--- config.mk ---
export PLATFORM = ihp-sg13g2
export DESIGN_NAME = syn_rx
export DESIGN_NICKNAME = d
export VERILOG_FILES = /design/src/rtl/syn_rx.sv
export SDC_FILE = /design/constraint.sdc
export NUM_CORES = 1
export LEC_CHECK = 0
export BUFFER_PORTS_ARGS = -buffer_cell sg13g2_buf_2
export CORE_AREA = 20 20 127 140
export DETAILED_ROUTE_END_ITERATION = 12
export DIE_AREA = 0 0 147 160
export MAX_ROUTING_LAYER = Metal4
export PLACE_DENSITY = 0.69
export SYNTH_ARGS = -nofsm -noshare
export SYNTH_HDL_FRONTEND = slang
export SYNTH_SLANG_ARGS = --single-unit
--- constraint.sdc ---
create_clock -name clk_10M -period 2.6 [get_ports clk_10M]
set_input_delay 0.52 -clock clk_10M [delete_from_list [all_inputs] [get_ports clk_10M]]
set_output_delay 0.52 -clock clk_10M [all_outputs]
set_load 0.05 [all_outputs]
--- src/rtl/syn_rx.sv ---
// Serial seconds receiver: decodes 8N1 frames carrying a seconds value and
// keeps a free-running local seconds counter resynchronised to each accepted value.
module syn_rx #(
   parameter int CLKS_PER_BIT  = 1042,
   parameter int TICKS_PER_SEC = 10000000,
   parameter int SEC_MAX       = 59
) (
   input  logic       clk_10M,
   input  logic       rst,
   input  logic       data_from_master,
   output logic [7:0] rx_data,
   output logic       rx_valid,
   output logic       frame_err,
   output logic [7:0] local_second,
   output logic       hz_tick,
   output logic       locked
);

   localparam int BAUD_W = (CLKS_PER_BIT > 1) ? $clog2(CLKS_PER_BIT) : 1;
   localparam int SUB_W  = (TICKS_PER_SEC > 1) ? $clog2(TICKS_PER_SEC) : 1;

   localparam logic [BAUD_W-1:0] BAUD_LAST = BAUD_W'(CLKS_PER_BIT - 1);
   localparam logic [BAUD_W-1:0] HALF_LAST = BAUD_W'(CLKS_PER_BIT / 2 - 1);
   localparam logic [BAUD_W-1:0] BAUD_ONE  = BAUD_W'(1);
   localparam logic [SUB_W-1:0]  SUB_LAST  = SUB_W'(TICKS_PER_SEC - 1);
   localparam logic [SUB_W-1:0]  SUB_ONE   = SUB_W'(1);
   localparam logic [7:0]        SEC_LIMIT = 8'(SEC_MAX);

   typedef enum logic [1:0] {
      IDLE  = 2'd0,
      START = 2'd1,
      DATA  = 2'd2,
      STOP  = 2'd3
   } state_t;

   state_t            state, state_nxt;
   logic              sync_1, sync_2, line_prev;
   logic              line_fall;
   logic [BAUD_W-1:0] baud_cnt, baud_cnt_nxt;
   logic [2:0]        bit_cnt, bit_cnt_nxt;
   logic [7:0]        shift_reg, shift_nxt;
   logic              frame_done;
   logic              frame_ok;
   logic [SUB_W-1:0]  sub_cnt;

   // Line resets to the idle level so release never looks like a start bit.
   always_ff @(posedge clk_10M or posedge rst) begin
      if (rst) begin
         sync_1    <= 1'b1;
         sync_2    <= 1'b1;
         line_prev <= 1'b1;
      end else begin
         sync_1    <= data_from_master;
         sync_2    <= sync_1;
         line_prev <= sync_2;
      end
   end

   assign line_fall = line_prev & ~sync_2;

   always_ff @(posedge clk_10M or posedge rst) begin
      if (rst) begin
         state     <= IDLE;
         baud_cnt  <= '0;
         bit_cnt   <= '0;
         shift_reg <= '0;
      end else begin
         state     <= state_nxt;
         baud_cnt  <= baud_cnt_nxt;
         bit_cnt   <= bit_cnt_nxt;
         shift_reg <= shift_nxt;
      end
   end

   always_comb begin
      state_nxt    = state;
      baud_cnt_nxt = baud_cnt;
      bit_cnt_nxt  = bit_cnt;
      shift_nxt    = shift_reg;
      frame_done   = 1'b0;
      case (state)
         IDLE: begin
            if (line_fall) begin
               state_nxt    = START;
               baud_cnt_nxt = '0;
               bit_cnt_nxt  = '0;
            end
         end
         START: begin
            if (baud_cnt == HALF_LAST) begin
               baud_cnt_nxt = '0;
               state_nxt    = sync_2 ? IDLE : DATA;
            end else begin
               baud_cnt_nxt = baud_cnt + BAUD_ONE;
            end
         end
         DATA: begin
            if (baud_cnt == BAUD_LAST) begin
               baud_cnt_nxt = '0;
               shift_nxt    = {sync_2, shift_reg[7:1]};
               bit_cnt_nxt  = bit_cnt + 3'd1;
               if (bit_cnt == 3'd7) begin
                  state_nxt = STOP;
               end
            end else begin
               baud_cnt_nxt = baud_cnt + BAUD_ONE;
            end
         end
         STOP: begin
            if (baud_cnt == BAUD_LAST) begin
               baud_cnt_nxt = '0;
               frame_done   = 1'b1;
               state_nxt    = IDLE;
            end else begin
               baud_cnt_nxt = baud_cnt + BAUD_ONE;
            end
         end
         default: state_nxt = IDLE;
      endcase
   end

   assign frame_ok = frame_done & sync_2 & (shift_reg <= SEC_LIMIT);

   always_ff @(posedge clk_10M or posedge rst) begin
      if (rst) begin
         rx_data   <= '0;
         rx_valid  <= 1'b0;
         frame_err <= 1'b0;
         locked    <= 1'b0;
      end else begin
         rx_valid  <= frame_ok;
         frame_err <= frame_done & ~frame_ok;
         if (frame_ok) begin
            rx_data <= shift_reg;
            locked  <= 1'b1;
         end
      end
   end

   // A received value overrides a coincident terminal count, so no tick is lost or doubled.
   always_ff @(posedge clk_10M or posedge rst) begin
      if (rst) begin
         sub_cnt      <= '0;
         local_second <= '0;
         hz_tick      <= 1'b0;
      end else begin
         hz_tick <= 1'b0;
         if (frame_ok) begin
            sub_cnt      <= '0;
            local_second <= shift_reg;
         end else if (sub_cnt == SUB_LAST) begin
            sub_cnt      <= '0;
            hz_tick      <= 1'b1;
            local_second <= (local_second >= SEC_LIMIT) ? 8'd0 : local_second + 8'd1;
         end else begin
            sub_cnt <= sub_cnt + SUB_ONE;
         end
      end
   end

endmodule

# After elaboration in Yosys (flattened, before gate mapping)
# Cells that the tools add are included.
dict set report op_classes {
  n_addsub 4
  n_mul 0
  div_mod_pow 0
  magnitude_cmp 2
  n_eq_ne 12
  shifts 0
  n_mux 23
  n_bitwise 6
  n_reduce_logical 7
}
# op n
set ops {}
lappend ops {{two-way mux 24 bit} 2}
lappend ops {{two-way mux 11 bit} 3}
lappend ops {{case mux 11 bit (3 select lines)} 1}
lappend ops {{adder 24 x 1 -> 24 bit, second input constant} 1}
lappend ops {{== test 24 bit, second input constant} 1}
lappend ops {{two-way mux 8 bit} 3}
lappend ops {{two-way mux 2 bit} 6}
lappend ops {{adder 11 x 1 -> 11 bit, second input constant} 1}
lappend ops {{== test 11 x 10 -> 1 bit, second input constant} 1}
lappend ops {{== test 11 bit, second input constant} 1}
lappend ops {{inequality test 2 bit, second input constant} 5}
lappend ops {{adder 8 x 1 -> 8 bit, second input constant} 1}
lappend ops {{greater-or-equal comparator 8 x 6 -> 1 bit, second input constant} 1}
lappend ops {{less-or-equal comparator 8 x 6 -> 1 bit, second input constant} 1}
lappend ops {{case mux 2 bit (4 select lines)} 1}
lappend ops {{two-way mux 3 bit} 2}
lappend ops {{case mux 3 bit (2 select lines)} 1}
lappend ops {{AND reduction 5 bit} 1}
lappend ops {{bitwise AND 1 bit} 4}
lappend ops {{== test 2 bit, second input constant} 2}
lappend ops {{two-way mux 1 bit} 4}
lappend ops {{nonzero test 2 bit} 2}
lappend ops {{adder 3 x 1 -> 3 bit, second input constant} 1}
lappend ops {{== test 3 bit, second input constant} 1}
lappend ops {{other kinds (6)} 7}
dict set report word_totals {
  reg_bits 71
  latch_bits 0
  ramBits 0
  rom_bits 0
  out_inout_bits 20
  wordCells 68
  memories 0
}

# Logic depth before layout (Yosys ltp)
# Gate-level depths: netlist of the first run.
dict set report logic_depth {
  depth_word 7
  mapped_depth 8
  depth_no_buf 5
}

# Worst setup path after synthesis of the first run
# Ideal clock, no wire load.
dict set report synth_timing {
  path_kind {reg2reg}
  start {reg sub_cnt[0]}
  end {reg local_second[0]}
  setup_ns 0.122
  arrival_ns 1.170
  setup_slack_ns 1.308
  path_stages_with_launch 7
  path_buffers 1
  cell_sequence {dfrbpq_1 -> nand4_1 -> nor4_2 -> and3_1 -> buf_2 -> mux2_1 -> mux2_1}
}
dict set report synth_between {
  elab_chain_len 2
}
# item line_no
set synth_rtl {}
lappend synth_rtl {{start, declared} 44} ;# logic [SUB_W-1:0] sub_cnt;
lappend synth_rtl {{start signal, assigned} 156} ;# sub_cnt <= sub_cnt + SUB_ONE;
lappend synth_rtl {{== test 24 bit} 151} ;# end else if (sub_cnt == SUB_LAST) begin
lappend synth_rtl {{nonzero test 2 bit (no line)} n/a}
lappend synth_rtl {{end signal, assigned} 150} ;# local_second <= shift_reg;
lappend synth_rtl {{end signal, assigned} 154} ;# local_second <= (local_second >= SEC_LIMIT) ? 8'd0 : local_second + 8'd1;
lappend synth_rtl {{end, declared} 14} ;# output logic [7:0] local_second,
# No other way between the ends.
# A chain may end at the register's enable or synchronous reset.

# Final worst setup path of the first run
dict set report layout_timing {
  start {reg baud_cnt[4]}
  end {reg sub_cnt[17]}
}
dict set report layout_between {
  elab_chain_len 6
}
# item line_no
set layout_rtl {}
lappend layout_rtl {{start, declared} 39} ;# logic [BAUD_W-1:0] baud_cnt, baud_cnt_nxt;
lappend layout_rtl {{start signal, assigned} 69} ;# baud_cnt <= baud_cnt_nxt;
lappend layout_rtl {{== test 11 bit} 110} ;# if (baud_cnt == BAUD_LAST) begin
lappend layout_rtl {{two-way mux 1 bit} 110}
lappend layout_rtl {{two-way mux 1 bit} 81} ;# case (state)
lappend layout_rtl {{bitwise AND 1 bit (2 in series)} 122} ;# assign frame_ok = frame_done & sync_2 & (shift_reg <= SEC_LIMIT);
lappend layout_rtl {{two-way mux 24 bit} 148} ;# if (frame_ok) begin
# No other way between the ends.

==> results of run 1 <==
==> critical path: stages, from the launching register on <==
cell,delay (ns)
dfrbpq_1,0.21
nor2b_1,0.12
nand4_1,0.35
or2_1,0.21
nor4_2,0.29
buf_1,0.27
nor2_1,0.08
==> layout make-up <==
class | count | area [sq um] | share of cell area [%]
Clock buffer | 17 | 392 | 5.84
Clock inverter | 11 | 59.9 | 0.892
Inverter | 18 | 98.0 | 1.46
Multi-Input combinational cell | 233 | 2450 | 36.6
Sequential cell | 69 | 3380 | 50.4
Tie cell | 2 | 14.5 | 0.216
Timing Repair Buffer | 38 | 312 | 4.65
==> power breakdown <==
group / switching, mW / internal, mW
clock: 0.295 / 0.476
combinational: 0.0923 / 0.0584
sequential: 0.0405 / 1.51
==> per-stage QoR <==
stage / utilization, % / hold slack (ns) / cells / setup slack [ns] / instance area, sq um
after detailed placement: 50.1 / 0.186 / 360 / 0.947 / 6260
after floorplan: - / 0.184 / 336 / 0.668 / 6070
after CTS: 53.7 / 0.196 / 388 / 0.917 / 6710
final: 53.7 / 0.194 / 388 / 0.935 / 6710
after global routing: 53.7 / 0.204 / 388 / 0.789 / 6710
after global placement: 50.1 / 0.185 / 360 / 0.959 / 6260
==> worst paths after layout <==
check,startpoint,to,cells after the start
worst max-delay path,baud_cnt[4]$_DFFE_PP0P_,sub_cnt[17]$_DFF_PP0_,6
worst min-delay path,sync_1$_DFF_PP1_,sync_2$_DFF_PP1_,0
worst max register to register,baud_cnt[4]$_DFFE_PP0P_,sub_cnt[17]$_DFF_PP0_,6
worst min register to register,sync_1$_DFF_PP1_,sync_2$_DFF_PP1_,0
max in group asynchronous,rst,rx_data[7]$_DFFE_PP0P_,5
min in group asynchronous,rst,shift_reg[3]$_DFFE_PP0P_,2
==> placed cells by master (no fill, tap or decap) <==
master / instances
a21o_1: 2
a21oi_1: 11
a221oi_1: 1
a22oi_1: 4
and2_1: 11
and3_1: 5
and4_1: 3
buf_1: 18
buf_2: 20
buf_4: 1
buf_8: 16
dfrbpq_1: 69
inv_1: 29
mux2_1: 13
nand2_1: 23
nand2_2: 1
nand2b_1: 8
nand3_1: 18
nand3b_1: 1
nand4_1: 15
nor2_1: 40
nor2_2: 3
nor2b_1: 5
nor3_1: 7
nor4_1: 4
nor4_2: 5
o21ai_1: 20
or2_1: 1
or3_1: 1
or4_1: 3
tielo: 2
xnor2_1: 12
xor2_1: 16
==> cell families after synthesis <==
logic type / Yosys count
compound gates: 38
xor+xnor: 28
buf+inv: 32
flops: 69
mux: 13
other cells: 1
simple gates: 154
==> layer usage <==
layer | track usage [%] | up-vias | share of wire [%]
Metal5 | - | - | 0
Metal4 | 0 | 0 | 0.71
Metal1 | - | 1296 | -
Metal3 | 8.73 | 22 | 43
Metal2 | 15.1 | 1114 | 56
==> summary.md, run 1 <==
| Metric | Value |
|---|---|
| Status | `finished, violations left` |
| Violated checks | `fanout limit` |
| Tot Pwr | `2.47 mW` |
| Req. time, crit path | `2.80 ns` |
| Clock tree sinks | `69` |
| Worst Skew | `0.0123 ns` |
| Post-CTS Setup Repair Bufs | `0` |
| PostCTS Resize Cnt | `0` |
| First-pass GRT wire length | `15.5 mm` |
| IO Count | `23` |
| Drt first pass iters | `4` |
| Total GRT Usage | `8.01%` |
| Largest regs | `sub_cnt (24), baud_cnt (11)` |
| Pins over their fanout limit | `1` |
| Leading area contributor after synthesis | `dfrbpq_1` |
| Maximum vdd drop | `2.77 mV` |
| Antenna violations before repair | `0` |
| Fmax | `601 MHz` |
| Simple-Gate Fraction of Synth Area | `23.8%` |
| Die width | `147 um` |
| Metal3 WL | `3.99 mm` |
| Cells after Synth | `335` |
| CTS Hold Bufs | `0` |
| Crit path kind | `reg2reg` |
| Final worst path period share | `64.0%` |
| Post-synth cell types | `32` |
| Overflow after GRT | `0` |
| Power Density | `368 nW/um^2` |
| Buffers added on ports | `20` |
| Mux contribution to synthesized area | `3.89%` |
| MaxCap Viol Count | `0` |
| Longest Clk Path Bufs | `2` |
| Post-route antenna net violation count | `0` |
| Largest family of logic cells by synthesized area | `simple AND/OR/NAND/NOR gates` |
| Synthesis Warnings | `1` |
| Mapped Area | `6070 sq um` |
| Final min period | `1.66 ns` |
| TritonCTS Buffers | `17` |
| Flop and latch count out of synthesis | `69` |
| Tap cells | `0` |
| Setup TNS | `0 ns` |
| Skew-Pair Late Insertion Delay | `0.34 ns` |
| Crit-path max FO | `8` |
| Predominant post-synthesis flop cell | `dfrbpq_1` |
| HPWL Detailed | `6.68 mm` |
| Max reg flops | `24` |
| Seq/Total Area, Yosys | `55.7%` |
| LEAKAGE | `390 nW` |
| Routed wire length | `9.17 mm` |
| Count leader, synth | `dfrbpq_1` |
| Nets@finish | `382` |
| Max Slew Vio Count | `0` |
| RSZ-0062 raised after global routing | `no` |
| Startpoint Class | `flip-flop` |
| Layout cell share with drive strength beyond 1 | `11.9%` |
| Metal4 wire len | `65 um` |
| Wire per inst | `23.6 um` |
| Die height | `160 um` |
| Via density | `6.27` |
| Starting DRC count in detailed routing | `166` |
| CTS H-tree depth | `4` |
| Clock root cell | `buf_4` |
| Die Footprint | `23500 sq um` |
| Area delta synth->final | `10.6%` |
| Initial Utilization | `48.6%` |
| Hold Path Class | `reg2reg` |
| Pin count of the biggest net entering global routing | `17` |
| R2r setup slk | `0.94 ns` |
| Synth top cells by count | `dfrbpq_1 (69), nor2_1 (40), nand2_1 (23), o21ai_1 (20)` |
| Clk pin slew, worst setup/hold paths | `0.03 ns` |
| Area contributors post-synth | `dfrbpq_1 (56%), nor2_1 (4.8%), mux2_1 (3.9%)` |
| Post-synth top area share | `55.7%` |
| Row count | `31` |
| DR DRC count | `0` |
| GP Congestion | `0.594` |
| Vias in the first global route | `2550` |
| Final setup viols | `0` |
| CTS tree | `built` |
| Antenna cells | `0` |
| CP arrival | `1.87 ns` |
| Final hold violation count | `0` |
| Wl on Metal2 | `5.12 mm` |
| CP Capture Type | `flip-flop` |
| Routed via count | `2432` |
| Worst-Margin Slew | `0.380 ns` |
| Slew margin rel. | `84.9%` |
| Post-synthesis xor/xnor area fraction | `6.70%` |
| Syn_area_per_cell | `18.1 sq um` |
| # fillers | `711` |
| Largest Register | `sub_cnt` |
| Placeable Area | `12500 sq um` |
| Compound-Gate Fraction of Synth Area | `6.01%` |
Power figures use the tool's default switching activity.
==> run 2, diff against run 1 <==
ABC_AREA = 1   (was default)
CORE_AREA = 20 20 123 136   (was 20 20 127 140)
DIE_AREA = 0 0 143 156   (was 0 0 147 160)
PLACE_DENSITY = 0.72   (was 0.69)
clock period = 1.4 ns   (was 2.6 ns; I/O delays follow)
==> summary.md, run 2 <==
| Metric | Value |
|---|---|
| Register area | `3390 sq um (+0.21%)` |
| Top sig layer | `Metal4` |
| DR DRC count | `0 (unchanged)` |
| Power Density | `684 nW/um^2 (+86%)` |
| Die width | `143 um (-2.7%)` |
| Seq/Total Area, Yosys | `60.1% (+4.4 points)` |
| MaxCap Viol Count | `0 (unchanged)` |
| Hold Crit Start | `data_from_master` |
| Nets@finish | `437 (+14%)` |
| Crit path kind | `reg2reg` |
| Largest regs | `sub_cnt (24), baud_cnt (11)` |
| HPWL Detailed | `6.79 mm (+1.7%)` |
| Final worst path period share | `106% (+42 points)` |
| Most frequent cells in the layout | `inv_1 (65), dfrbpq_1 (65), nand2_1 (50)` |
| Post-synth cell types | `22 (-31%)` |
| Antenna cells | `0 (unchanged)` |
| Leading area contributor after synthesis | `dfrbpq_1` |
| Simple-Gate Fraction of Synth Area | `25.2% (+1.3 points)` |
| Die Footprint | `22300 sq um (-5.2%)` |
| Worst path top cell family by delay | `simple AND/OR/NAND/NOR gates` |
| First-pass GRT wire length | `15.4 mm (-0.84%)` |
| Status | `finished, violations left` |
| Predominant post-synthesis flop cell | `dfrbpq_1` |
| Mapped Area | `5630 sq um (-7.3%)` |
| Mux contribution to synthesized area | `0.322% (-3.6 points)` |
| Most used cell, CP | `nor3_2` |
| Setup TNS | `-0.552 ns (-0.552 ns)` |
| Bufs and invs on worst path | `1 (unchanged)` |
| Tap cells | `0 (unchanged)` |
| FF-to-FF Start | `sub_cnt[2]$_DFF_PP0_` |
| Post-synthesis xor/xnor area fraction | `0.774% (-5.9 points)` |
| Startpoint Class | `flip-flop` |
| Final setup margin | `-0.0836 ns (-1.02 ns)` |
| CTS Hold Bufs | `0 (unchanged)` |
| # fillers | `594 (-16%)` |
| Overflow after GRT | `0 (unchanged)` |
| Req. time, crit path | `1.61 ns (-1.19 ns)` |
| Routed via count | `2562 (+5.3%)` |
| TritonCTS Buffers | `17 (unchanged)` |
| Row count | `29 (-6.5%)` |
| CP arrival | `1.70 ns (-0.17 ns)` |
| Wl on Metal2 | `5.42 mm (+5.9%)` |
| R2R depth | `10 (+4)` |
| Hold Path Class | `in2reg` |
| Longest Clk Path Bufs | `2 (unchanged)` |
| Pin count of the biggest net entering global routing | `17 (unchanged)` |
| Area of the multi-input gates | `2010 sq um (-18%)` |
| Syn_area_per_cell | `16.0 sq um (-12%)` |
| Synth top cells by count | `dfrbpq_1 (69), inv_1 (59), nand2_1 (55), nor2_1 (44), nor3_1 (28)` |
| Largest family of logic cells by synthesized area | `simple AND/OR/NAND/NOR gates` |
| Clock root cell | `buf_4` |
| Wire per inst | `21.3 um (-9.9%)` |
| Fmax | `674 MHz (+12%)` |
| Layout cell share with drive strength beyond 1 | `20.5% (+8.7 points)` |
| Crit-path cells | `nand3_1, nor3_2, nand4_1, nor3_2, nand4_1, buf_2, nor2_2, and2_2, nor2_2, nor3_2` |
| Fin Hold WS | `0.0439 ns (-0.150 ns)` |
| Hold depth | `2 (+2)` |
| Clock tree sinks | `69 (unchanged)` |
| Via density | `5.78 (-7.7%)` |
| Vias in the first global route | `2608 (+2.3%)` |
| CTS H-tree depth | `4 (unchanged)` |
| GP Congestion | `0.586 (-1.5%)` |
| Initial Utilization | `50.0% (+1.4 points)` |
| Worst Skew | `0.00866 ns (-0.00362 ns)` |
| Metal4 wire len | `249 um (+280%)` |
| Non-filler cells, final | `443 (+14%)` |
| Cells after Synth | `352 (+5.1%)` |
| Area delta synth->final | `21.0%` |
| Compound-Gate Fraction of Synth Area | `7.06% (+1.1 points)` |
| Maximum vdd drop | `7.81 mV (+180%)` |
| Post-synth top area share | `60.1% (+4.4 points)` |
| Hold Path End | `sync_1$_DFF_PP1_` |
| Buffers added on ports | `20 (unchanged)` |
| Violated checks | `fanout limit, setup timing` |
| Crit Reg-Reg Endpoint | `sub_cnt[18]$_DFF_PP0_` |
| Synthesis Warnings | `1 (unchanged)` |
| IO Count | `23 (unchanged)` |
| Starting DRC count in detailed routing | `125 (-25%)` |
| Worst-Margin Slew | `0.244 ns (-0.136 ns)` |
| Final hold violation count | `0 (unchanged)` |
| RSZ-0062 raised after global routing | `yes` |
| Metal3 WL | `3.77 mm (-5.4%)` |
| Slowest Stage Delay on Critical Path | `0.19 ns (-0.16 ns)` |
| Final min period | `1.48 ns (-0.181 ns)` |
| Final setup viols | `11 (+11)` |
| CTS tree | `built` |
| Placeable Area | `11300 sq um (-9.8%)` |
| Slew margin rel. | `90.3% (+5.4 points)` |
| Routed wire length | `9.44 mm (+2.9%)` |
| Count leader, synth | `dfrbpq_1` |
| Area contributors post-synth | `dfrbpq_1 (60%), nand2_1 (7.1%), inv_1 (5.7%)` |
| Clk pin slew, worst setup/hold paths | `0.03 ns (about the same)` |
| Die height | `156 um (-2.5%)` |
| LEAKAGE | `318 nW (-19%)` |
| Largest Register | `sub_cnt` |
| Max reg flops | `24 (unchanged)` |
| Total GRT Usage | `8.53% (+0.52 points)` |
| Crit-path max FO | `2 (-6)` |
| Antenna violations before repair | `0 (unchanged)` |
| Pins over their fanout limit | `1 (unchanged)` |
| Placed cell count | `406 (+13%)` |
| Post-route antenna net violation count | `0 (unchanged)` |
| R2r setup slk | `-0.08 ns (-1.02 ns)` |
| Skew-Pair Late Insertion Delay | `0.34 ns (about the same)` |
| Flop and latch count out of synthesis | `69 (unchanged)` |
| Slowest cell on the critical path | `dfrbpq_1` |
| Max Slew Vio Count | `0 (unchanged)` |
| CP Capture Type | `flip-flop` |
| Drt first pass iters | `4 (unchanged)` |
| Place WS | `-0.0362 ns (-0.983 ns)` |
run 2: cell count changes in the layout (fill, tap and decap cells not counted), sizes merged, moves of 5 or more:
cell	delta
inv	+41
buf	+30
xor2	-16
xnor2	-9
and3	-5
mux2	-12
nand4	-10
nor3	+24
and2	-9
nand2	+32
run 2: power by group:
group	total [mW]	switching [mW]	internal [mW]
clock	1.43	0.550	0.884
combinational	0.377	0.253	0.124
sequential	2.85	0.0582	2.79
run 2: final cells by class:
type	instances	share of cell area, %
Tie cell	2	0.213
Clock buffer	17	5.76
Sequential cell	69	49.7
Inverter	59	4.85
Clock inverter	11	0.879
Timing Repair Buffer	68	8.98
Multi-Input combinational cell	217	29.6
run 2: worst max path at each step:
stage	from	end	slack (ns)	cells after the start
2_1_floorplan	sub_cnt[0]$_DFF_PP0_	sub_cnt[23]$_DFF_PP0_	-0.11	9
3_3_place_gp	sub_cnt[2]$_DFF_PP0_	local_second[5]$_DFFE_PP0P_	-0.006	13
3_5_place_dp	sub_cnt[2]$_DFF_PP0_	local_second[5]$_DFFE_PP0P_	-0.04	13
4_1_cts	sub_cnt[2]$_DFF_PP0_	local_second[4]$_DFFE_PP0P_	-0.0003	13
5_1_grt	sub_cnt[0]$_DFF_PP0_	sub_cnt[20]$_DFF_PP0_	-0.23	10
6_report	sub_cnt[2]$_DFF_PP0_	sub_cnt[18]$_DFF_PP0_	-0.08	10
run 2: worst register-to-register path: stages (launching register included):
cell	delay [ns]
dfrbpq_1	0.19
nand3_1	0.14
nor3_2	0.11
nand4_1	0.17
nor3_2	0.11
nand4_1	0.19
buf_2	0.15
nor2_2	0.07
and2_2	0.12
nor2_2	0.04
nor3_2	0.08
run 2: logic make-up (layout without fill, tap and decap cells):
group | after synthesis | in the layout
XOR/XNOR | 3 | 3
AO/OA/AOI/OAI | 43 | 43
multiplexers | 1 | 1
other | 1 | 2
AND/OR/NAND/NOR | 170 | 170
buffers and inverters | 65 | 155
flip-flops | 69 | 69
run 2: per-stage QoR:
stage / total power, mW / utilization, % / cell area, sq um
global route: 4.84 / 60.5 / 6810
floorplan: 3.11 / - / 5640
global placement: 3.20 / 54.4 / 6120
finish: 4.66 / 60.5 / 6810
CTS: 4.65 / 58.8 / 6620
detailed placement: 3.21 / 54.4 / 6120
run 2: metal layers:
| layer | global-route usage [%] | vias up |
|---|---|---|
| Metal1 | - | 1359 |
| Metal2 | 15.9 | 1149 |
| Metal3 | 9.45 | 54 |
| Metal4 | 0 | 0 |
| Metal5 | - | - |
run 2: timing repair:
action	in CTS	in global routing
setup buffers	4	6
pin swaps	0	9
gates resized for setup	6	34
endpoints found under the setup margin	6	43
==> run 3, diff against run 2 <==
CELL_PAD_IN_SITES_DETAIL_PLACEMENT = 0   (was default)
CELL_PAD_IN_SITES_GLOBAL_PLACEMENT = 1   (was default)
CORE_AREA = 20 20 152 168   (was 20 20 123 136)
DIE_AREA = 0 0 172 188   (was 0 0 143 156)
PLACE_DENSITY = default   (was 0.72)
PLACE_DENSITY_LB_ADDON = 0.1   (was default)
==> summary.md, run 3 (synthesized netlist as in run 2, its figures left out) <==
| Metric | Value |
|---|---|
| Status | `finished, violations left` |
| Violated checks | `fanout limit, setup timing` |
| Largest regs | `sub_cnt (24), baud_cnt (11)` |
| Tap cells | `0 (unchanged)` |
| Final min period | `1.45 ns (-0.0322 ns)` |
| Row count | `38 (+31%)` |
| DR DRC count | `0 (unchanged)` |
| Max Slew Vio Count | `0 (unchanged)` |
| Routed via count | `2519 (-1.7%)` |
| Worst Skew | `0.0111 ns (+0.00246 ns)` |
| Logic pwr share | `7.1% (-1.0 points)` |
| Power Density | `778 nW/um^2 (+14%)` |
| Die Footprint | `32300 sq um (+45%)` |
| Final setup viols | `6 (-5)` |
| Fmax | `689 MHz (+2.2%)` |
| Crit path kind | `reg2reg` |
| Clock tree sinks | `69 (unchanged)` |
| Commonest non-fill, non-tap cell in the layout | `dfrbpq_1` |
| CP Capture Type | `flip-flop` |
| Bufs and invs on worst path | `2 (+1)` |
| Post-Route Utilization | `39.1% (-21 points)` |
| Clk pin slew, worst setup/hold paths | `0.03 ns (about the same)` |
| Post-route antenna net violation count | `0 (unchanged)` |
| GP Congestion | `0.576 (-1.6%)` |
| FF-to-FF Start | `sub_cnt[2]$_DFF_PP0_` |
| First-pass GRT wire length | `16.6 mm (+7.8%)` |
| Placed cell count | `423 (+4.2%)` |
| HPWL Detailed | `7.54 mm (+11%)` |
| Largest Register | `sub_cnt` |
| Hold Path Class | `in2reg` |
| CTS H-tree depth | `4 (unchanged)` |
| Maximum vdd drop | `14.8 mV (+89%)` |
| CTS tree | `built` |
| Slowest cell on the critical path | `dfrbpq_1` |
| Req. time, crit path | `1.57 ns (-0.04 ns)` |
| Clock power frac | `43.5% (+13 points)` |
| Drt first pass iters | `4 (unchanged)` |
| Buffers added on ports | `20 (unchanged)` |
| Pins over their fanout limit | `1 (unchanged)` |
| Area delta synth->final | `31.2%` |
| Most used cell, CP | `nor3_2` |
| Final instance area | `7380 sq um (+8.4%)` |
| Final hold violation count | `0 (unchanged)` |
| R2R depth | `10 (unchanged)` |
| Slew margin rel. | `90.4% (+0.091 points)` |
| IO Count | `23 (unchanged)` |
| Placeable Area | `18900 sq um (+68%)` |
| Fraction of power consumed by sequential logic | `49.5% (-12 points)` |
| Longest Clk Path Bufs | `2 (unchanged)` |
| Startpoint Class | `flip-flop` |
| Switching share of power | `18.4% (-0.098 points)` |
| Non-filler cells, final | `473 (+6.8%)` |
| Critical Path Source | `sub_cnt[2]$_DFF_PP0_` |
| P_int | `4.68 mW (+23%)` |
| CTS Hold Bufs | `0 (unchanged)` |
| Fin Hold WS | `0.0971 ns (+0.0532 ns)` |
| MaxCap Viol Count | `0 (unchanged)` |
| Die height | `188 um (+21%)` |
| Total GRT Usage | `6.35% (-2.2 points)` |
| Final worst path period share | `104% (-2.3 points)` |
| Via density | `5.33 (-7.9%)` |
| Layout cell share with drive strength beyond 1 | `19.2% (-1.3 points)` |
| Routed wire length | `10.3 mm (+9.2%)` |
| Crit Reg-Reg Endpoint | `sub_cnt[21]$_DFF_PP0_` |
| TritonCTS Buffers | `17 (unchanged)` |
| Area after DPL | `6210 sq um (+1.5%)` |
| RSZ-0062 raised after global routing | `yes` |
| Skew-Pair Late Insertion Delay | `0.30 ns (-0.04 ns)` |
| Antenna cells | `0 (unchanged)` |
| R2r setup slk | `-0.05 ns (+0.03 ns)` |
| Initial Utilization | `29.8% (-20 points)` |
| Final setup margin | `-0.0515 ns (+0.0322 ns)` |
| Vias in the first global route | `2703 (+3.6%)` |
| Pin count of the biggest net entering global routing | `17 (unchanged)` |
| CP arrival | `1.63 ns (-0.07 ns)` |
| Max reg flops | `24 (unchanged)` |
| Die width | `172 um (+20%)` |
| Nets@finish | `463 (+5.9%)` |
| Worst Setup EP | `sub_cnt[21]$_DFF_PP0_` |
| Most frequent cells in the layout | `dfrbpq_1 (66), inv_1 (63), buf_1 (63)` |
| Starting DRC count in detailed routing | `83 (-34%)` |
| LEAKAGE | `759 nW (+140%)` |
| Clock root cell | `buf_8` |
| Antenna violations before repair | `0 (unchanged)` |
| Crit-path max FO | `5 (+3)` |
| Wire per inst | `21.8 um (+2.3%)` |
| Overflow after GRT | `0 (unchanged)` |
| Setup TNS | `-0.205 ns (+0.348 ns)` |
| Worst path top cell family by delay | `simple AND/OR/NAND/NOR gates` |
| Crit-path cells | `nand3_1, nor3_2, nand4_1, buf_2, nor3_2, nand4_1, nor3_2, buf_2, nand2b_1, a21oi_1` |
| Worst-Margin Slew | `0.241 ns (-0.00227 ns)` |
| Sw Pwr | `1.06 mW (+23%)` |
| CP Depth | `10 (unchanged)` |
| Slowest Stage Delay on Critical Path | `0.18 ns (about the same)` |
run 3: how the worst min path moves through the flow:
stage | start | to | slack (ns) | cells after the start
after floorplan | sync_1$_DFF_PP1_ | sync_2$_DFF_PP1_ | 0.18 | 0
after global placement | sync_1$_DFF_PP1_ | sync_2$_DFF_PP1_ | 0.18 | 0
after detailed placement | sync_1$_DFF_PP1_ | sync_2$_DFF_PP1_ | 0.19 | 0
after CTS | data_from_master | sync_1$_DFF_PP1_ | 0.08 | 2
after global routing | data_from_master | sync_1$_DFF_PP1_ | 0.1 | 2
final | data_from_master | sync_1$_DFF_PP1_ | 0.1 | 2
run 3: layout make-up:
class,instances,area [sq um]
clock buffers,21,778
tie cells,2,14.5
multi-input cells,217,1990
clock inverters,11,59.9
repair buffers,94,815
fillers,1209,11500
flip-flops and latches,69,3390
inverters,59,334
run 3: per-stage QoR:
| stage | power (mW) | setup slack, ns |
|---|---|---|
| after floorplan | 3.11 | -0.105 |
| after global placement | 3.25 | -0.0847 |
| after detailed placement | 3.25 | -0.0895 |
| after CTS | 5.77 | -0.0793 |
| after global routing | 5.95 | -0.209 |
| final | 5.74 | -0.0515 |
run 3: power by group through the flow:
stage	combinational (mW)	sequential [mW]	clock, mW
2_1_floorplan	0.273	2.84	0
3_3_place_gp	0.396	2.85	0
3_5_place_dp	0.397	2.85	0
4_1_cts	0.402	2.83	2.54
5_1_grt	0.463	2.85	2.64
6_report	0.405	2.84	2.50
run 3: timing repair:
action	4_1_cts	5_1_grt
setup buffers	5	14
pin swaps	3	6
endpoints found under the setup margin	19	44
resized for setup	9	31
run 3: per-layer routing:
layer / wire, um / vias up / track usage, %
Metal5: 0 / - / -
Metal3: 4230 / 12 / 7.04
Metal2: 6020 / 1084 / 11.8
Metal1: - / 1423 / -
Metal4: 60 / 0 / 0
